**config.mk**
```make
export PLATFORM = asap7
export DESIGN_NAME = mul_req_master
export DESIGN_NICKNAME = d
export VERILOG_FILES = /design/src/rtl/mul_req_master.sv
export SDC_FILE = /design/constraint.sdc
export NUM_CORES = 1
export LEC_CHECK = 0
export BUFFER_PORTS_ARGS = -buffer_cell BUFx2_ASAP7_75t_R
export CAP_MARGIN = 10
export CORE_MARGIN = 1.5
export CORE_UTILIZATION = 55
export CORNER = TC
export CTS_BUF_LIST = BUFx2_ASAP7_75t_R
export DETAILED_ROUTE_END_ITERATION = 16
export GPL_TIMING_DRIVEN = 1
export PLACE_DENSITY = 0.76
export SETUP_SLACK_MARGIN = 15.0
export SYNTH_ARGS = -nofsm -noshare
export SYNTH_HDL_FRONTEND = slang
export SYNTH_SLANG_ARGS = --single-unit
export TNS_END_PERCENT = 10
```
**constraint.sdc**
```tcl
# times in ps, capacitances in fF
create_clock -name clk -period 460 [get_ports clk]
set_clock_uncertainty 5 [all_clocks]
set_input_delay 69 -clock clk [delete_from_list [all_inputs] [get_ports clk]]
set_output_delay 69 -clock clk [all_outputs]
set_load 3 [all_outputs]
```
**src/rtl/mul_req_master.sv**
```systemverilog
// mul_req_master: feeds operand pairs to the sequential multiplier (seq_mul).
//   Operand pairs arrive on a valid/ready port and are buffered in a FIFO.
//   The FSM pops one pair at a time and drives it out on req/req_data.
//   It waits for ack/ack_data, then returns the product as a one-cycle res_valid pulse.
//   Completed operations are counted in done_cnt.
//   err is set sticky on an ack timeout or on an ack that arrives while no request is pending.
// Ports:
//   clk, rst                 clock (posedge) and async active-high reset
//   in_valid/in_ready/in_op* operand source handshake
//   req/req_data/ack/ack_data  request/ack link to seq_mul
//   res_valid/res_data       product pulse and held product
//   done_cnt, err            completion counter and sticky fault flag
module mul_req_master #(
  parameter int DW    = 4,
  parameter int DEPTH = 4,
  parameter int TMO   = 64,
  parameter int CW    = 16
) (
  input  logic            clk,
  input  logic            rst,
  input  logic            in_valid,
  output logic            in_ready,
  input  logic [DW-1:0]   in_op1,
  input  logic [DW-1:0]   in_op2,
  output logic            req,
  output logic [2*DW-1:0] req_data,
  input  logic            ack,
  input  logic [2*DW-1:0] ack_data,
  output logic            res_valid,
  output logic [2*DW-1:0] res_data,
  output logic [CW-1:0]   done_cnt,
  output logic            err
);

  localparam int AW = $clog2(DEPTH);
  localparam int TW = (TMO > 1) ? $clog2(TMO) : 1;

  typedef struct packed {
    logic [DW-1:0] op1;
    logic [DW-1:0] op2;
  } pair_t;

  typedef enum logic [1:0] {IDLE, REQ, ERR} state_t;

  // FIFO: pointers carry one extra wrap bit so full and empty can be told apart
  pair_t       mem [DEPTH];
  logic [AW:0] wr_ptr, rd_ptr;
  logic        full, empty, push, pop;
  pair_t       head;

  assign full     = (wr_ptr[AW] != rd_ptr[AW]) && (wr_ptr[AW-1:0] == rd_ptr[AW-1:0]);
  assign empty    = (wr_ptr == rd_ptr);
  assign in_ready = !full;          // no pass-through: a same-cycle pop does not free a slot
  assign push     = in_valid && in_ready;
  assign head     = mem[rd_ptr[AW-1:0]];

  always_ff @(posedge clk) begin
    if (push) mem[wr_ptr[AW-1:0]] <= '{op1: in_op1, op2: in_op2};
  end

  always_ff @(posedge clk or posedge rst) begin
    if (rst) begin
      wr_ptr <= '0;
      rd_ptr <= '0;
    end else begin
      if (push) wr_ptr <= wr_ptr + 1'b1;
      if (pop)  rd_ptr <= rd_ptr + 1'b1;
    end
  end

  // FSM and registered outputs
  state_t          state, state_d;
  logic [TW-1:0]   tmo, tmo_d;
  logic            tmo_hit;
  logic            req_d, res_valid_d, err_d;
  logic [2*DW-1:0] req_data_d, res_data_d;
  logic [CW-1:0]   done_d;

  assign tmo_hit = (tmo == TW'(TMO - 1));

  always_ff @(posedge clk or posedge rst) begin
    if (rst) begin
      state     <= IDLE;
      tmo       <= '0;
      req       <= 1'b0;
      req_data  <= '0;
      res_valid <= 1'b0;
      res_data  <= '0;
      done_cnt  <= '0;
      err       <= 1'b0;
    end else begin
      state     <= state_d;
      tmo       <= tmo_d;
      req       <= req_d;
      req_data  <= req_data_d;
      res_valid <= res_valid_d;
      res_data  <= res_data_d;
      done_cnt  <= done_d;
      err       <= err_d;
    end
  end

  always_comb begin
    state_d = state;
    case (state)
      IDLE: begin
        // an ack with nothing outstanding is a fault and takes priority over issuing
        if (ack)         state_d = ERR;
        else if (!empty) state_d = REQ;
      end
      REQ: begin
        if (ack) begin
          if (empty) state_d = IDLE;
        end else if (tmo_hit) begin
          state_d = ERR;
        end
      end
      default: state_d = ERR;
    endcase
  end

  always_comb begin
    pop         = 1'b0;
    tmo_d       = tmo;
    req_d       = req;
    req_data_d  = req_data;
    res_valid_d = 1'b0;
    res_data_d  = res_data;
    done_d      = done_cnt;
    err_d       = err;
    case (state)
      IDLE: begin
        if (ack) begin
          err_d = 1'b1;
        end else if (!empty) begin
          pop        = 1'b1;
          req_d      = 1'b1;
          req_data_d = head;
          tmo_d      = '0;
        end
      end
      REQ: begin
        if (ack) begin
          res_valid_d = 1'b1;
          res_data_d  = ack_data;
          done_d      = done_cnt + 1'b1;
          if (!empty) begin
            // back-to-back: req stays high and the next operand replaces the acked one
            pop        = 1'b1;
            req_data_d = head;
            tmo_d      = '0;
          end else begin
            req_d      = 1'b0;
            req_data_d = '0;
          end
        end else if (tmo_hit) begin
          // the in-flight operand is dropped
          err_d      = 1'b1;
          req_d      = 1'b0;
          req_data_d = '0;
        end else begin
          tmo_d = tmo + 1'b1;
        end
      end
      default: begin
        req_d      = 1'b0;
        req_data_d = '0;
      end
    endcase
  end

endmodule
```
==> results of run 1 <==
[cells in the mapped netlist, types with 2 or more instances]
library cell	count
OA211x2	16
NOR2x1	11
XNOR2x2	14
AND2x2	8
OR2x2	10
XOR2x2	3
BUFx3	5
OR5x1	7
OA21x2	14
BUFx6f	4
DFFASRHQNx1	49
AO21x1	21
OR4x1	8
XNOR2x1	6
INVx2	2
OR3x1	8
OAI21x1	7
AND3x1	23
BUFx2	10
INVx1	68
NAND2x1	35
DFFHQNx1	32
OAI22x1	24
[metrics by stage]
stage	hold slack (ps)	power (mW)
6_report	16.6	0.710
5_1_grt	11.5	0.738
4_1_cts	15.2	0.713
3_5_place_dp	47.4	0.618
3_3_place_gp	47.2	0.614
2_1_floorplan	45.7	0.591
[where the power goes]
part,switching [mW],internal (mW)
Combinational,0.154,0.132
Clock,0.0743,0.0264
Sequential,0.0493,0.274
[logic make-up (layout without fill, tap and decap cells)]
group                     after synthesis  in the layout  share of synthesized area (%)
AOI/OAI and AO/OA                      88             88                           18.0
other                                   1             49                         0.0753
and+or+nand+nor                       116            116                           18.5
xor gates and xnor gates               24             24                           6.80
DFF                                    81             81                           48.0
buffers and inverters                  91            143                           8.66
[sequential cells by signal, indices dropped and copies added, names as in the netlist]
register,flops
state,2
wr_ptr,3
rd_ptr,3
res_valid,1
res_data,8
mem,32
err,1
req,1
done_cnt,16
req_data,8
tmo,6
[per-layer routing]
metal | GRT usage (%) | wire, microns
M2 | 16.4 | 398
M3 | 12.5 | 450
M4 | 1.84 | 90
M5 | 2.51 | 23
M6 | 0 | 0
M7 | 0 | 0
[area by class of cell]
type,count,area share (%)
Timing Repair Buffer,56,6.23
Multi-Input combinational cell,228,38.2
Inverter,71,4.83
Tap cell,74,3.28
Tie cell,49,3.26
Clock inverter,7,0.842
Sequential cell,81,42.4
Clock buffer,9,0.997
[worst paths after layout]
path,start,slack (ps),end,cells past startpoint
worst max-delay path,wr_ptr[1],76,wr_ptr[2],4
worst max register to register,wr_ptr[1],76,wr_ptr[2],4
min in group asynchronous,rst,39,err,2
worst min register to register,mem[3][7],46,mem[3][7],1
worst min-delay path,in_op2[0],17,mem[3][0],3
max in group asynchronous,rst,364,done_cnt[5],2
[worst max-delay path: stages, from the launching register on]
cell and delay [ps]:
DFFASRHQNx1 117, XOR2x1 44, OA31x2 69, AND3x1 82
XNOR2x2 45
==> metrics, run 1 <==
kind of critical path flip-flop to flip-flop; via/cell ratio 6.51; CTS tree built; Final Hold Fails 0; die area about 180 sq um; share of cells above drive strength 1 a little under 30%; fin area approximately 66 sq um; fmax between 2 and 3 GHz; largest net degree at the start of global routing 50; Setup crit start kind flip-flop; drt wl/cell 1.67 microns; number of global-route vias before repair about 3400; Initial DRC Count 86; first-pass GRT wire length 1.58 mm; Synth Area per Inst 0.145 sq um; clock slew at reported path FFs between 40 and 50 ps; worst skew pair latency between 60 and 70 ps; Synth area leaders DFFASRHQNx1 (32%), DFFHQNx1 (16%), OAI22x1 (6.0%), NAND2x1 (5.3%), INVx1 (5.1%); Synth Instances 401; largest area contributor in the netlist DFFASRHQNx1; WL final roughly 960 microns; Peak VDD IR roughly 0.0036 V; setup bufs post-CTS 0; pwr/cell area 10800 mW/mm^2; Fillers between 500 and 600; most common cell after layout, fill and taps aside INVx1; Seq/Total Area, Yosys around half; Nets just over 500; Placement Setup Slack just under 90 ps; FP Rows 37; unrepaired setup endpoints after global routing no; WP data required around 510 ps; CTS resizes 0; Setup TNS 0 ps; Post-DRT Antenna Nets 0; Ports 56; Final period util a little over four fifths; gpl congestion 0.527; Hold Path Class input port to flip-flop; Ant. Diodes 0; Max-cap violations 0; Core Util, Final between 60% and 70%; DP Area approximately 65 sq um; critical path endpoint category flip-flop; Post-synth top flop DFFASRHQNx1; Detailed Place HPWL 729 microns; cell area after synthesis ~58 sq um; Crit path arrival time between 400 and 500 ps; fin cells roughly 580; DRC violations left 0; total CTS buffers 9; Initial Util 56.7%; Sink Count a little over 80; H-tree depth 3; post-synth cell types 39; outcome completed; All-Layer GR Usage about 6.8%; area of the multi-input gates 25.1 sq um; Die Height approximately 13 microns; count of final max-slew check failures 0; P&R area growth vs syn 13.3%; yosys warns 1; grt ovf 0; DRT Pass-1 Iters 4; setup violation total in the final timing report 0; Worst-Margin Slew about 210 ps; crit-path max FO 22; Final WS setup roughly 76 ps; most frequent cells in the layout INVx1 (67), BUFx2 (64), DFFASRHQNx1 (49), TIEHIx1 (49), NAND2x1 (35); Die Span X ~13 microns; PortBufs between 50 and 60; Seq. cell area 27.9 sq um; async set-reset flop share out of synthesis between 60% and 70%; clock root buffer BUFx2; Leak between 40 and 50 nW; routed vias approximately 3700; Clock Path Buffers 2; number of hold buffers added after cts 0; Slew Limit Headroom between 30% and 40%; Placeable Area between 100 and 150 sq um; flops & latches, synth roughly 80; top cell type's share of synthesized area approximately a third; placed cells approximately 560; minimum clock period after layout between 300 and 400 ps
Power figures use the tool's default switching activity.
==> inputs of run 2 (changes only) <==
--- a/config.mk
+++ b/config.mk
@@ -5,6 +5,7 @@
 export SDC_FILE = /design/constraint.sdc
 export NUM_CORES = 1
 export LEC_CHECK = 0
+export ABC_AREA = 1
 export BUFFER_PORTS_ARGS = -buffer_cell BUFx2_ASAP7_75t_R
 export CAP_MARGIN = 10
 export CORE_MARGIN = 1.5
@@ -13,7 +14,7 @@
 export CTS_BUF_LIST = BUFx2_ASAP7_75t_R
 export DETAILED_ROUTE_END_ITERATION = 16
 export GPL_TIMING_DRIVEN = 1
-export PLACE_DENSITY = 0.76
+export PLACE_DENSITY = 0.78
 export SETUP_SLACK_MARGIN = 15.0
 export SYNTH_ARGS = -nofsm -noshare
 export SYNTH_HDL_FRONTEND = slang
==> constraint.sdc (replaced) <==
# times in ps, capacitances in fF
create_clock -name clk -period 320 [get_ports clk]
set_clock_uncertainty 5 [all_clocks]
set_input_delay 48 -clock clk [delete_from_list [all_inputs] [get_ports clk]]
set_output_delay 48 -clock clk [all_outputs]
set_load 3 [all_outputs]
==> run 2 against run 1 <==
  * Combinational power grew 52%
  * Synthesized cell count grew 13%
  * Total power grew 41%
  * Register-to-register slack lost 52 ps
  * Worst hold slack lost 10 ps
==> metrics, run 2 <==
share of cells above drive strength 1 between 20% and 30%; Ports 56; FP Rows 40; fin cells ~660; Setup TNS 0 ps; CP top delay family flip-flops; fmax around 3.4 GHz; Sink Count 81; DRC violations left 0; Placement Setup Slack 26.3 ps; DRT Pass-1 Iters 4; crit-path max FO 3; drt wl/cell 1.62 microns; most common cell after layout, fill and taps aside BUFx2; Detailed Place HPWL roughly 830 microns; WP data required 267 ps; die area slightly below 200 sq um; unrepaired setup endpoints after global routing yes; gpl congestion approximately 0.50; Max-cap violations 0; crit path to in_ready; PortBufs between 50 and 60; number of global-route vias before repair 3907; final hold slack 6.19 ps; Die Span X around 14 microns; P&R area growth vs syn 14.4%; flops & latches, synth ~80; clock root buffer BUFx2; first-pass GRT wire length between 1.5 and 2 mm; Final WS setup 24.0 ps; cell area after synthesis about 66 sq um; most numerous cell in the Yosys netlist INVx1; Seq/Total Area, Yosys a little over two fifths; Pwr Total 1.00 mW; minimum clock period after layout roughly 300 ps; critical path's slowest cell DFFASRHQNx1; async set-reset flop share out of synthesis 60.5%; post-synth cell types 31; routed vias 4049; max reg flops 32; worst path cell trace XOR2x2, NOR2x2, NAND2x1, BUFx2; H-tree depth 3; Worst-Margin Slew about 220 ps; via/cell ratio 6.15; outcome completed; largest net degree at the start of global routing 50; Synth top cells by count INVx1 (66), NAND2x1 (61), OAI21x1 (54); worst setup path start rd_ptr[1]; DP Area around 73 sq um; Clock Path Buffers 2; placed cells 628; Synth Area per Inst between 0.1 and 0.15 sq um; Post-synth top flop DFFASRHQNx1; fin area ~75 sq um; Hold Path Class input port to flip-flop; CP max stage delay roughly 80 ps; pwr/cell area between 10000 and 15000 mW/mm^2; CTS tree built; Initial Util between 50 and 60%; Slew Limit Headroom 32.5%; Leak roughly 56 nW; setup violation total in the final timing report 0; Final period util between 90% and 100%; top cell type's share of synthesized area around 28%; cell count along the critical path 4; Synth Instances 452; All-Layer GR Usage about 7.1%; largest area contributor in the netlist DFFASRHQNx1; clock slew at reported path FFs approximately 34 ps; grt ovf 0; Post-DRT Antenna Nets 0; R2R cell count 7; worst skew pair latency ~65 ps; count of final max-slew check failures 0; yosys warns 1; Placeable Area 118 sq um; r2r startpoint state[1]; Buf/Inv on CP 1; Setup crit start kind flip-flop; RR Endpoint rd_ptr[1]; Final Hold Fails 0; WL final 1.07 mm; critical path endpoint category primary output; Core Util, Final about 64%; kind of critical path flip-flop to primary output; Synth area leaders DFFASRHQNx1 (28%), DFFHQNx1 (14%), OAI21x1 (9.6%), NAND2x1 (8.1%), NAND3x1 (5.1%); flop2flop setup slack about 24 ps; Crit path arrival time about 240 ps; Die Height between 10 and 15 microns; total CTS buffers 9; most frequent cells in the layout BUFx2 (79), INVx1 (66), NAND2x1 (60), OAI21x1 (54); Ant. Diodes 0; Peak VDD IR ~0.0064 V; Initial DRC Count 60; Nets 593
run 2: cell count changes after synthesis, sizes merged, moves of 11 or more:
cell and delta:
NAND3 +20, NAND2 +38, XNOR2 -16, AOI21 +17, OAI21 +47, AO21 -11, OA21 -11, OAI22 -16
NOR2 +18, OA211 -16, XOR2 +15
run 2: how the worst min path moves through the flow:
stage / start / end / slack [ps] / cells past startpoint
3_3_place_gp: mem[1][5] / mem[1][5] / 48 / 1
2_1_floorplan: mem[1][7] / mem[1][7] / 47 / 1
6_report: in_op2[1] / mem[3][1] / 6 / 3
3_5_place_dp: mem[1][7] / mem[1][7] / 49 / 1
4_1_cts: in_op1[0] / mem[3][4] / 2 / 3
5_1_grt: in_op2[3] / mem[1][3] / 0.009 / 3
run 2: timing repair:
action                                  in CTS  in global routing
hold endpoints to repair                     0                 10
endpoints found under the setup margin       1                  9
resized for setup                            0                  1
hold buffers                                 0                  9
setup buffers                                2                  3
run 2: cell families (layout without fill, tap and decap cells):
group | count (synthesis) | in the layout | synth area share, %
AND/OR/NAND/NOR | 160 | 160 | 25.5
AO/OA/AOI/OAI | 101 | 101 | 18.5
buffers and inverters | 86 | 164 | 7.85
flip-flops | 81 | 81 | 42.4
XOR/XNOR | 23 | 23 | 5.65
other | 1 | 49 | 0.0665
run 2: power breakdown:
part	leakage, nW	internal, mW	switching [mW]
sequential	15.2	0.371	0.0607
combinational	40.1	0.163	0.271
clock	1.05	0.0469	0.0919
run 2: worst reg2reg max path: cells and delay by family (launching register included):
kind	cells	stage delay, ps
AO/OA/AOI/OAI	1	32
buffers and inverters	1	17
flip-flops	1	74
XOR/XNOR	1	35
AND/OR/NAND/NOR	4	117
run 2: per-layer routing:
metal  up-vias  share of wire (%)  global-route usage (%)  wire length [microns]
M7           -                  0                       0                      0
M5           0                2.0                    1.92                     21
M6           0                  0                       0                      0
M3         192                 48                    14.0                    514
M4          30                7.9                    2.24                     84
M2        2206                 42                    16.4                    444
M1        1621                  -                       -                      -
run 2: final cells by class:
type	instances	area, sq um
clock buffer	15	1.09
clock inverter	1	0.0437
fill	596	42.5
inverter	70	3.13
multi-input combinational	284	32.7
sequential	81	27.9
tap	80	2.33
tie	49	2.14
timing repair buffer	78	5.89
==> inputs of run 3 (changes only) <==
--- a/config.mk
+++ b/config.mk
@@ -5,16 +5,15 @@
 export SDC_FILE = /design/constraint.sdc
 export NUM_CORES = 1
 export LEC_CHECK = 0
-export ABC_AREA = 1
 export BUFFER_PORTS_ARGS = -buffer_cell BUFx2_ASAP7_75t_R
 export CAP_MARGIN = 10
 export CORE_MARGIN = 1.5
-export CORE_UTILIZATION = 55
+export CORE_UTILIZATION = 54
 export CORNER = TC
 export CTS_BUF_LIST = BUFx2_ASAP7_75t_R
 export DETAILED_ROUTE_END_ITERATION = 16
 export GPL_TIMING_DRIVEN = 1
-export PLACE_DENSITY = 0.78
+export PLACE_DENSITY = 0.77
 export SETUP_SLACK_MARGIN = 15.0
 export SYNTH_ARGS = -nofsm -noshare
 export SYNTH_HDL_FRONTEND = slang
==> run 3 against run 2 <==
  * Die area fell by 7.9%
  * Sequential power rose by 4.6%
  * Worst hold slack improved by 1.0 ps
  * Fmax fell by 1.3%
  * Setup slack got worse by 3.8 ps
  * Largest cell class is now sequential cells
==> metrics, run 3 (synthesized netlist as in run 1, its figures left out) <==
clock slew at reported path FFs 39 ps; Post-DRT Antenna Nets 0; DRC violations left 0; PortBufs between 50 and 60; FP Rows 37; All-Layer GR Usage 6.77%; worst skew pair latency 66 ps; Final WS setup slightly above 20 ps; Crit path arrival time ~340 ps; gpl congestion between 0.5 and 0.6; Hold Path Origin ack_data[2]; Initial DRC Count 110; fmax between 3 and 4 GHz; unrepaired setup endpoints after global routing no; fin area 67.3 sq um; Placement Setup Slack roughly 20 ps; Final Hold Fails 0; Ports 56; WP data required 365 ps; number of global-route vias before repair 3378; minimum clock period after layout between 200 and 300 ps; count of final max-slew check failures 0; CTS tree built; WL final a little under 1 mm; Max-cap violations 0; fin cells 594; first-pass GRT wire length 1.60 mm; critical path endpoint category flip-flop; most frequent cells in the layout BUFx2 (73), INVx1 (68), DFFASRHQNx1 (49), TIEHIx1 (49), NAND2x1 (35); Hold Path End res_data[2]; Clock Path Buffers 2; Placeable Area around 100 sq um; final hold slack 7.22 ps; DP Area between 60 and 70 sq um; Detailed Place HPWL between 700 and 800 microns; Leak about 46 nW; Final period util 93.7%; routed vias roughly 3800; CP top delay family simple AND/OR/NAND/NOR gates; R2R cell count 4; Nets between 500 and 600; total CTS buffers 9; P&R area growth vs syn 15.9%; Peak VDD IR 0.00545 V; Initial Util between 50 and 60%; Hold Path Class input port to flip-flop; CP max stage delay between 70 and 80 ps; Sink Count 81; placed cells ~570; Hold Path Stages 3; DRT Pass-1 Iters 4; kind of critical path flip-flop to flip-flop; flop2flop setup slack ~20 ps; most common cell after layout, fill and taps aside BUFx2; drt wl/cell between 1.5 and 2 microns; Slew Limit Headroom 30.6%; Die Height around 13 microns; largest net degree at the start of global routing 50; max reg flops 32; critical path's slowest cell OR5x2; pwr/cell area 15400 mW/mm^2; grt ovf 0; clock root buffer BUFx2; via/cell ratio 6.34; share of cells above drive strength 1 between 30% and 40%; outcome completed; Die Span X approximately 13 microns; Setup crit start kind flip-flop; crit-path max FO 13; Buf/Inv on CP 0; H-tree depth 3; worst path cell trace OR3x1, OR5x2, OR5x1, XNOR2x2; r2r startpoint done_cnt[3]; die area roughly 180 sq um; setup violation total in the final timing report 0; Setup TNS 0 ps; RR Endpoint done_cnt[8]; Ant. Diodes 0; Worst-Margin Slew roughly 220 ps
[run 3: cell type report]
type	count	area, sq um
Fill cell	577	35.7
Sequential cell	81	27.9
Multi-Input combinational cell	228	25.1
Timing Repair Buffer	75	5.70
Inverter	71	3.18
Tap cell	74	2.16
Tie cell	49	2.14
Clock buffer	10	0.729
Clock inverter	6	0.394
[run 3: per-layer routing]
layer | wire, microns | part of all wire, % | up-vias | track usage [%]
M6 | 0 | 0 | 0 | 0
M1 | - | - | 1493 | -
M5 | 33 | 3.4 | 2 | 2.56
M3 | 459 | 47 | 185 | 12.7
M7 | 0 | 0 | - | 0
M2 | 397 | 41 | 2045 | 15.9
M4 | 84 | 8.6 | 40 | 2.19
[run 3: how the worst max path moves through the flow]
stage / to / slack, ps / startpoint / cells past startpoint
6_report: done_cnt[8] / 20 / done_cnt[3] / 4
5_1_grt: done_cnt[8] / 15 / done_cnt[2] / 4
4_1_cts: in_ready / 20 / wr_ptr[0] / 3
3_5_place_dp: done_cnt[8] / 20 / done_cnt[3] / 4
3_3_place_gp: done_cnt[12] / 25 / done_cnt[3] / 4
2_1_floorplan: done_cnt[7] / 47 / done_cnt[1] / 5
[run 3: tightest hold or removal path, cell delays in order]
cell and delay, ps:
BUFx2 15, OR2x2 22, OA21x2 16
[run 3: timing repair]
item                       CTS  global route
setup buffers                0             2
hold buffers                 8             0
setup endpoints to repair    2             1
resized for setup            1             0
hold endpoints to repair    16             0
[run 3: report_power, final]
part	internal (mW)	switching, mW	total (mW)	leakage [nW]
Clock	0.0378	0.101	0.139	1.07
Sequential	0.394	0.0580	0.452	15.6
Combinational	0.206	0.240	0.447	29.0
[run 3: per-stage QoR]
stage          utilization [%]  power [mW]
3_3_place_gp              63.5       0.892
2_1_floorplan                -       0.850
4_1_cts                   65.2        1.03
5_1_grt                   65.4        1.08
6_report                  65.4        1.04
3_5_place_dp              63.5       0.901
